`src/rtl/shift_reg_sipo_deser.sv`:
```
// Serial-in / parallel-out deserializer.
// Collects a qualified serial bit stream into WIDTH-bit words and presents each
// completed word on a valid/ready output. If a word completes while the output
// slot still holds an undelivered word, the new word is dropped and a sticky
// overflow flag is raised.
module shift_reg_sipo_deser #(
  parameter int WIDTH     = 4,
  parameter bit MSB_FIRST = 1'b1
) (
  input  logic                       clk,
  input  logic                       reset,
  input  logic                       sin,
  input  logic                       sin_valid,
  input  logic                       clear,
  output logic [WIDTH-1:0]           dout,
  output logic                       dout_valid,
  input  logic                       dout_ready,
  output logic                       overflow,
  output logic [$clog2(WIDTH):0]     fill_level
);

  localparam int              CW   = $clog2(WIDTH) + 1;
  localparam logic [CW-1:0]   LAST = CW'(WIDTH - 1);

  // Accumulation stage: partial word and count of bits it holds.
  logic [WIDTH-1:0] sh_p0;
  logic [CW-1:0]    cnt_p0;

  logic             accept;
  logic             complete;
  logic             slot_free;
  logic             drain;
  logic [WIDTH-1:0] shifted;

  // Insert one serial bit into the partial word on the side chosen by MSB_FIRST.
  function automatic logic [WIDTH-1:0] shift_in(input logic [WIDTH-1:0] cur,
                                                 input logic             b);
    logic [WIDTH-1:0] r;
    if (MSB_FIRST) begin
      r = {cur[WIDTH-2:0], b};
    end else begin
      r = {b, cur[WIDTH-1:1]};
    end
    return r;
  endfunction

  // Control decode: clear beats sin_valid; a transfer happens whenever the
  // slot is full and downstream is ready, independent of clear.
  always_comb begin
    accept    = sin_valid && !clear;
    complete  = accept && (cnt_p0 == LAST);
    drain     = dout_valid && dout_ready;
    slot_free = !dout_valid || dout_ready;
    shifted   = shift_in(sh_p0, sin);
  end

  // Bit accumulation: shift in accepted bits, wrap to an empty word on completion.
  always_ff @(posedge clk) begin
    if (reset) begin
      sh_p0  <= '0;
      cnt_p0 <= '0;
    end else if (clear) begin
      sh_p0  <= '0;
      cnt_p0 <= '0;
    end else if (accept) begin
      if (complete) begin
        sh_p0  <= '0;
        cnt_p0 <= '0;
      end else begin
        sh_p0  <= shifted;
        cnt_p0 <= cnt_p0 + CW'(1);
      end
    end
  end

  // Output slot: load a completed word when free, otherwise drop it and flag
  // overflow; a handshake empties the slot unless a new word lands on that edge.
  always_ff @(posedge clk) begin
    if (reset) begin
      dout       <= '0;
      dout_valid <= 1'b0;
      overflow   <= 1'b0;
    end else begin
      if (complete && slot_free) begin
        dout       <= shifted;
        dout_valid <= 1'b1;
      end else if (drain) begin
        dout_valid <= 1'b0;
      end
      if (complete && !slot_free) begin
        overflow <= 1'b1;
      end
    end
  end

  // fill_level is the registered bit counter itself, so it never shows WIDTH.
  assign fill_level = cnt_p0;

endmodule

```
`config.mk`:
```
export PLATFORM = asap7
export DESIGN_NAME = shift_reg_sipo_deser
export DESIGN_NICKNAME = d
export VERILOG_FILES = /design/src/rtl/shift_reg_sipo_deser.sv
export SDC_FILE = /design/constraint.sdc
export NUM_CORES = 1
export LEC_CHECK = 0
export ABC_AREA = 0
export BUFFER_PORTS_ARGS = -buffer_cell BUFx2_ASAP7_75t_R
export CORE_AREA = 2 2 6.4 6.6
export CORNER = TC
export DETAILED_ROUTE_END_ITERATION = 8
export DIE_AREA = 0 0 8.4 8.6
export PLACE_DENSITY = 0.66
export SLEW_MARGIN = 20
export SYNTH_ARGS = -nofsm -noshare
export SYNTH_HDL_FRONTEND = slang
export SYNTH_SLANG_ARGS = --single-unit
```
`constraint.sdc`:
```
# times in ps, capacitances in fF
create_clock -name clk -period 223 [get_ports clk]
set_clock_uncertainty 15 [all_clocks]
set_input_delay 44.6 -clock clk [delete_from_list [all_inputs] [get_ports clk]]
set_output_delay 44.6 -clock clk [all_outputs]
set_load 2 [all_outputs]
```
==> results.ini, run 1 <==
[outcome]
status=complete, no violations

[clock_network]
cts_buffer_depth=2
root_buffer=BUFx2
cts.sinks=12
insertion_delay_ps=41
cts_max_level=1
cts-buffers-inserted=3
clk_pin_slew_ps=23
cts_tree=built

[worst_setup_path]
crit_start=fill_level[2]
cp-end-kind=flop
worstPathCellList=INVx2, OR5x2, OR3x1, OA211x2
cp-endpoint=dout[2]
path_class=reg -> reg
cp_max_fo=7
cp_data_required_time_ps=245
worstRegToRegCells=4
slowest_stage=OR5x2
r2r_end=dout[2]
timing.rr.start=fill_level[2]
start_kind=flop
cp.depth=4
worst-path-buf-inv=1
r2r_slack_ps=5
cp_top_family=simple AND/OR/NAND/NOR gates
cpPeakStageDelay_ps=65
crit_arrival_ps=240

[placed_design]
globalplace.congestion=0.5080
place_inst=106
port_buffers=14
hpwl_um=106.1

[logic_synthesis]
synth_comb_area_leader=simple AND/OR/NAND/NOR gates
synth_common_cells=INVx1, DFFHQNx1, OA211x2
synth_flop_cell=DFFHQNx1
synth_area_um2=7.188
synth_top_area_frac=0.4868
synth_fa_ha_area_frac=0
yosys_register_bits=12
synth_xor_area_frac=0.02231
yosysSeqAreaShare=0.4868
postSynth.asyncResetShare=0
synth_top_cell_by_area=DFFHQNx1
syn_area_per_cell_um2=0.1284
yosysUniqueCellTypes=15
synthSimpleGateAreaFrac=0.2110
syn-num-nets=62
synth_most_common_cell=INVx1
ys_warn_count=1
netlist_instances=56
synth_compound_area_frac=0.1602
synth_area_leaders=DFFHQNx1, OA211x2, INVx1, NAND2x1, NOR2x1

[finish]
syn_to_final_growth_pct=38.34
final-instance-count-excl-fill=112
utilization=0.5328
antenna_cells=0
layout.nets=87
drive_gt1_frac=0.5000

[timing]
fin_crit_sh=0.9760
finalHoldViolCount=0
clock.fmax_mhz=4595
finalHoldWorstSlack_ps=17.20
fin_crit_ps=217.6
slew_headroom=0.8648
setup-violations-final=0
rsz0062_at_grt=false
worstMarginPinSlew_ps=43.26
finalMaxSlewViolations=0

[floorplan]
design.core.area_um2=18.66
die-area_um2=72.24
die_h_um=8.600
start_util=0.3852
die_w_um=8.400
num_rows=16
pin_count=15

[drt]
ant_nets=0
drt_wl_total_um=125
wl_per_cell_um=1.116
dr.pass1.iters=2
vias=497
drc_errors=0
drt_iter0_drc=8
via_per_inst=4.438

[pwr]
powerDensity_nw_per_um2=11920
total_leakage_power_nw=9.278
vdd_drop_max_mv=3.765

[job]
cap_viol_max_count=0

[grt]
first_global_vias=493
grt_max_degree=8
grt_pass1_wl_um=210
grt_usage=0.02413
overflow=0

[min_path]
hold_path.class=in -> reg

## layout make-up
class / instances / area [um^2]
fillers: 114 / 8.719
flip-flops and latches: 12 / 3.499
multi-input cells: 28 / 2.843
repair buffers: 21 / 1.618
well taps: 32 / 0.9331
inverters: 15 / 0.7144
clock buffers: 4 / 0.3353
## power breakdown
part,total [mW],internal [mW],switching [mW]
clock network,0.0434,0.0219,0.0215
logic,0.00996,0.00521,0.00474
registers,0.0651,0.0645,0.000640
total,0.119,0.0916,0.0269
## registers in the layout, summed over array words and instances (netlist names)
name	cells
fill_level	3
overflow	1
dout_valid	1
sh_p0	3
dout	4
## timing repair
action | in CTS | in global routing
endpoints found under the hold margin | 0 | 1
pin swaps | 1 | 1
hold buffers | 0 | 1
setup buffers | 1 | 0
setup endpoints to repair | 7 | 2
resized for setup | 1 | 0
cloned | 0 | 0
## logic make-up after synthesis
group / count (synthesis)
AND/OR/NAND/NOR: 17
buffers and inverters: 16
flip-flops: 12
AO/OA/AOI/OAI: 10
XOR/XNOR: 1
## layer usage
| layer | vias up | wire length [um] | track usage | part of all wire |
|---|---|---|---|---|
| M7 | - | 0 | 0 | 0 |
| M2 | 241 | 49 | 0.04532 | 0.39 |
| M3 | 22 | 47 | 0.03536 | 0.38 |
| M6 | 0 | 0 | 0 | 0 |
| M1 | 225 | - | - | - |
| M5 | 0 | 7 | 0.01556 | 0.056 |
| M4 | 9 | 20 | 0.02619 | 0.16 |
## worst reg2reg max path: stages, from the launching register on
cell	delay, ps
DFFHQNx1	56
INVx2	10
OR5x2	65
OR3x1	33
OA211x2	35
## worst min path at each step
| stage | startpoint | end | slack [ps] | depth (start not counted) |
|---|---|---|---|---|
| after floorplan | reset | dout_valid | 24 | 1 |
| after global placement | reset | dout_valid | 50 | 2 |
| after detailed placement | reset | dout_valid | 50 | 2 |
| after CTS | reset | dout_valid | 1 | 2 |
| after global routing | reset | dout_valid | 15 | 3 |
| final | reset | dout_valid | 17 | 3 |
## through the flow
step / cell area (um^2) / TNS (ps) / setup slack (ps) / power (mW)
after global routing: 9.944 / 0 / 0.9899 / 0.1218
after CTS: 9.871 / 0 / 2.599 / 0.1187
after global placement: 9.433 / -67.63 / -11.05 / 0.07747
final: 9.944 / 0 / 5.350 / 0.1185
after floorplan: 7.188 / 0 / 6.633 / 0.07244
after detailed placement: 9.433 / -77.82 / -12.18 / 0.07748
## placed cells by master, fill, tap and decap left out, drive strengths merged
cell type and count:
OR3 4, NOR2 4, AND2 2, OA211 8
NAND2 5, AND3 1, AOI21 1, BUF 25
OA21 1, XNOR2 1, INV 15, DFFHQN 12
OR5 1
Note: power is estimated with default switching activity, not from simulation.
==> run 2, diff against run 1 <==
--- a/config.mk
+++ b/config.mk
@@ -7,11 +7,12 @@
 export LEC_CHECK = 0
 export ABC_AREA = 0
 export BUFFER_PORTS_ARGS = -buffer_cell BUFx2_ASAP7_75t_R
+export CAP_MARGIN = 25
 export CORE_AREA = 2 2 6.4 6.6
 export CORNER = TC
 export DETAILED_ROUTE_END_ITERATION = 8
 export DIE_AREA = 0 0 8.4 8.6
-export PLACE_DENSITY = 0.66
+export PLACE_DENSITY_LB_ADDON = 0.05
 export SLEW_MARGIN = 20
 export SYNTH_ARGS = -nofsm -noshare
 export SYNTH_HDL_FRONTEND = slang
==> constraint.sdc (replaced) <==
# times in ps, capacitances in fF
create_clock -name clk -period 220 [get_ports clk]
set_clock_uncertainty 15 [all_clocks]
set_input_delay 44 -clock clk [delete_from_list [all_inputs] [get_ports clk]]
set_output_delay 44 -clock clk [all_outputs]
set_load 2 [all_outputs]
==> results.ini, run 2 (synthesized netlist as in run 1, its figures left out) <==
[outcome]
status=complete, no violations  ; unchanged

[clock_network]
cts_tree=built  ; unchanged
cts_buffer_depth=2  ; unchanged
cts-buffers-inserted=3  ; unchanged
insertion_delay_ps=40  ; was 41 ps
cts_max_level=1  ; unchanged
clk_pin_slew_ps=22  ; was 23 ps
root_buffer=BUFx2  ; unchanged
cts.sinks=12  ; unchanged

[timing]
finalHoldWorstSlack_ps=0.6365  ; was 17.20 ps
worstMarginPinSlew_ps=43.67  ; was 43.26 ps
finalHoldViolCount=0  ; unchanged
fin_crit_ps=218.0  ; was 217.6 ps
clock.fmax_mhz=4587  ; was 4595 MHz
finalMaxSlewViolations=0  ; unchanged
setup-violations-final=0  ; unchanged
fin_crit_sh=0.9909  ; was 0.9760
slew_headroom=0.8635  ; was 0.8648

[job]
cap_viol_max_count=0  ; unchanged

[finish]
syn_to_final_growth_pct=38.94  ; was 38.34%
largest-register=dout  ; unchanged
multi_input_area_um2=2.843  ; unchanged
largest_reg_flops=4  ; unchanged
fill_cells=105  ; was 114
regArea_um2=3.499  ; unchanged
final_common_cell=BUFx2  ; unchanged
layout.nets=87  ; unchanged
final_cell_mix=BUFx2, INVx1, DFFHQNx1, BUFx3, OA211x2  ; was BUFx2, INVx1, DFFHQNx1, OA211x2, BUFx3
final-instance-count-excl-fill=112  ; unchanged
antenna_cells=0  ; unchanged
drive_gt1_frac=0.5000  ; unchanged

[grt]
grt_pass1_wl_um=203  ; was 210 um
overflow=0  ; unchanged
first_global_vias=477  ; was 493
grt_max_degree=8  ; unchanged
grt_usage=0.02298  ; was 0.02413

[pwr]
powerDensity_nw_per_um2=12030  ; was 11920 nW/um^2
vdd_drop_max_mv=2.686  ; was 3.765 mV
total_leakage_power_nw=9.528  ; was 9.278 nW

[floorplan]
die_h_um=8.600  ; unchanged
design.core.area_um2=18.66  ; unchanged
start_util=0.3852  ; unchanged
die_w_um=8.400  ; unchanged
num_rows=16  ; unchanged
pin_count=15  ; unchanged
die-area_um2=72.24  ; unchanged

[drt]
wl_per_cell_um=1.125  ; was 1.116 um
drt_iter0_drc=8  ; unchanged
vias=486  ; was 497
via_per_inst=4.339  ; was 4.438
ant_nets=0  ; unchanged
drc_errors=0  ; unchanged
dr.pass1.iters=2  ; unchanged
drt_wl_total_um=126  ; was 125 um

[placed_design]
hpwl_um=107.2  ; was 106.1 um
place_inst=106  ; unchanged
port_buffers=14  ; unchanged
globalplace.congestion=0.4910  ; was 0.5080

[worst_setup_path]
cp-end-kind=flop  ; unchanged
start_kind=flop  ; unchanged
path_class=reg -> reg  ; unchanged
cp_data_required_time_ps=243  ; was 245 ps
crit_arrival_ps=241  ; was 240 ps
cp_max_fo=7  ; unchanged
r2r_slack_ps=2  ; was 5 ps

[min_path]
hold_path.class=in -> reg  ; unchanged

[run 2: changes by cell type in the layout (fill, tap and decap cells not counted)]
cell / previous run / this run
BUFx3: 6 / 9
BUFx2: 18 / 15
[run 2: through the flow]
| step | power [mW] | worst slack (ps) | instance area, um^2 | TNS [ps] | utilization |
|---|---|---|---|---|---|
| after floorplan | 0.07342 | 3.633 | 7.188 | 0 | - |
| after global placement | 0.07869 | -13.88 | 9.433 | -89.11 | 0.5055 |
| after detailed placement | 0.07872 | -14.70 | 9.433 | -94.36 | 0.5055 |
| after CTS | 0.1209 | 0.3575 | 9.871 | 0 | 0.5289 |
| after global routing | 0.1234 | -0.1209 | 9.987 | -0.1209 | 0.5352 |
| final | 0.1201 | 2.002 | 9.987 | 0 | 0.5352 |
[run 2: cell type report]
class	count	area share
flip-flops and latches	12	0.3504
well taps	32	0.09343
clock buffers	4	0.03358
multi-input cells	28	0.2847
inverters	15	0.07153
repair buffers	21	0.1664
[run 2: worst paths after layout]
kind	endpoint	startpoint	cells after the start
worst max-delay path	dout[0]	fill_level[2]	4
worst min register to register	overflow	overflow	2
worst min-delay path	dout_valid	reset	2
worst max register to register	dout[0]	fill_level[2]	4
[run 2: what timing repair did]
| action | in CTS | in global routing |
|---|---|---|
| hold buffers | 0 | 0 |
| setup buffers | 1 | 1 |
| gates resized for setup | 1 | 2 |
| pin swaps | 1 | 2 |
| setup endpoints to repair | 7 | 7 |
[run 2: per-layer routing]
| metal | part of all wire | GRT usage | up-vias | wire, um |
|---|---|---|---|---|
| M1 | - | - | 225 | - |
| M2 | 0.40 | 0.04392 | 230 | 51 |
| M3 | 0.40 | 0.03744 | 20 | 50 |
| M4 | 0.13 | 0.01863 | 11 | 16 |
| M5 | 0.063 | 0.01500 | 0 | 8 |
| M6 | 0 | 0 | 0 | 0 |
| M7 | 0 | 0 | - | 0 |
[run 2: worst max-delay path, cell delays in order, from the launching register on]
cell	delay, ps
DFFHQNx1	56
INVx2	10
OR5x2	66
OR3x1	34
OA211x2	35
[run 2: power breakdown]
group,internal (mW),switching [mW]
clock network,0.0223,0.0218
registers,0.0653,0.000625
logic,0.00529,0.00481
==> run 3, diff against run 2 <==
==> constraint.sdc (replaced) <==
# times in ps, capacitances in fF
create_clock -name clk -period 270 [get_ports clk]
set_clock_uncertainty 15 [all_clocks]
set_input_delay 54 -clock clk [delete_from_list [all_inputs] [get_ports clk]]
set_output_delay 54 -clock clk [all_outputs]
set_load 2 [all_outputs]
==> results.ini, run 3 (synthesized netlist as in run 1, its figures left out) <==
[worst_setup_path]
cp_data_required_time_ps=290  ; was 243 ps
crit_arrival_ps=248  ; was 241 ps
cp-end-kind=flop  ; unchanged
path_class=reg -> reg  ; unchanged
cp_max_fo=8  ; was 7
start_kind=flop  ; unchanged
worstRegToRegCells=4  ; unchanged

[finish]
largest_reg_flops=4  ; unchanged
antenna_cells=0  ; unchanged
final_common_cell=BUFx2  ; unchanged
layout.nets=80  ; was 87
final_area_um2=9.215  ; was 9.987 um^2
utilization=0.4938  ; was 0.5352
syn_to_final_growth_pct=28.19  ; was 38.94%
drive_gt1_frac=0.4306  ; was 0.5000
final_cell_mix=BUFx2, INVx1, DFFHQNx1, OA211x2, NAND2x1  ; was BUFx2, INVx1, DFFHQNx1, BUFx3, OA211x2
largest-register=dout  ; unchanged

[drt]
via_per_inst=4.346  ; was 4.339
vias=452  ; was 486
wl_per_cell_um=1.154  ; was 1.125 um
dr_wl_m4_um=14  ; was 16 um
drt_iter0_drc=19  ; was 8
route.m3.wl_um=48  ; was 50 um
drt_wl_total_um=120  ; was 126 um
drc_errors=0  ; unchanged
dr.pass1.iters=3  ; was 2
m2_length_um=49  ; was 51 um
ant_nets=0  ; unchanged

[clock_network]
cts_setup_buffers=0  ; was 1
postCtsHoldBufs=0  ; unchanged
cts.sinks=12  ; unchanged
ctsResizeCount=0  ; was 1
cts_tree=built  ; unchanged
root_buffer=BUFx2  ; unchanged
cts_max_level=1  ; unchanged
insertion_delay_ps=39  ; was 40 ps
clk_pin_slew_ps=20  ; was 22 ps
cts_buffer_depth=2  ; unchanged
cts-buffers-inserted=3  ; unchanged

[placed_design]
placed_cell_area_um2=8.996  ; was 9.433 um^2
port_buffers=14  ; unchanged
globalplace.congestion=0.4859  ; was 0.4910
hpwl_um=105.7  ; was 107.2 um

[timing]
setup-violations-final=0  ; unchanged
fin_crit_ps=228.0  ; was 218.0 ps
fin_crit_sh=0.8443  ; was 0.9909
finalMaxSlewViolations=0  ; unchanged
rsz0062_at_grt=false
finalHoldViolCount=0  ; unchanged
clock.fmax_mhz=4387  ; was 4587 MHz
worstMarginPinSlew_ps=58.04  ; was 43.67 ps
finalSetupTns_ps=0  ; unchanged
slew_headroom=0.8186  ; was 0.8635

[pwr]
total_leakage_power_nw=8.144  ; was 9.528 nW
powerDensity_nw_per_um2=9500  ; was 12030 nW/um^2
vdd_drop_max_mv=2.253  ; was 2.686 mV

[floorplan]
num_rows=16  ; unchanged
start_util=0.3852  ; unchanged
pin_count=15  ; unchanged
die_h_um=8.600  ; unchanged
die_w_um=8.400  ; unchanged
design.core.area_um2=18.66  ; unchanged
die-area_um2=72.24  ; unchanged

[grt]
grt_pass1_wl_um=201  ; was 203 um
grt_max_degree=9  ; was 8
overflow=0  ; unchanged
grt_usage=0.02220  ; was 0.02298
first_global_vias=475  ; was 477

[outcome]
status=complete, no violations  ; unchanged

[job]
cap_viol_max_count=0  ; unchanged

[min_path]
hold-path-cell-count=2  ; unchanged
hold_path.class=in -> reg  ; unchanged

-- run 3: changes by cell type in the layout (fill, tap and decap cells not counted), sizes merged --
cell,delta
BUF,-8
-- run 3: worst paths after layout --
| check | slack, ps | endpoint | start |
|---|---|---|---|
| setup / recovery | 42 | dout[2] | fill_level[2] |
| hold / removal | 13 | dout_valid | reset |
| setup reg to reg | 42 | dout[2] | fill_level[2] |
| hold reg to reg | 52 | overflow | overflow |
-- run 3: cell type report --
type / instances / area, um^2
multi-input combinational: 28 / 2.829
tap: 32 / 0.9331
clock buffer: 3 / 0.2187
fill: 107 / 9.448
inverter: 15 / 0.7144
timing repair buffer: 14 / 1.021
sequential: 12 / 3.499
-- run 3: metrics by stage --
step	power, mW	setup WS (ps)	cells	hold slack (ps)
2_1_floorplan	0.05983	53.63	56	33.71
3_3_place_gp	0.06272	14.02	101	53.81
3_5_place_dp	0.06267	12.47	101	53.32
4_1_cts	0.08824	42.46	104	12.37
5_1_grt	0.08999	39.06	104	12.49
6_report	0.08754	42.04	104	12.81
-- run 3: power breakdown --
part           internal, mW  total (mW)  switching, mW
clock network        0.0115      0.0270         0.0155
logic               0.00305     0.00651        0.00345
registers            0.0534      0.0540       0.000626
total                0.0679      0.0875         0.0196
-- run 3: worst max-delay path, cell delays in order, from the launching register on --
cell and delay, ps:
DFFHQNx1 55, INVx2 11, OR5x1 69, OR3x1 37, OA211x2 36
-- run 3: metal layers --
metal  part of all wire  global-route usage  vias up
M7                    0                   0        -
M6                    0                   0        0
M3                 0.40             0.03619       21
M4                 0.12             0.01572        8
M1                    -                   -      210
M2                 0.41             0.04339      213
M5                0.058             0.01556        0
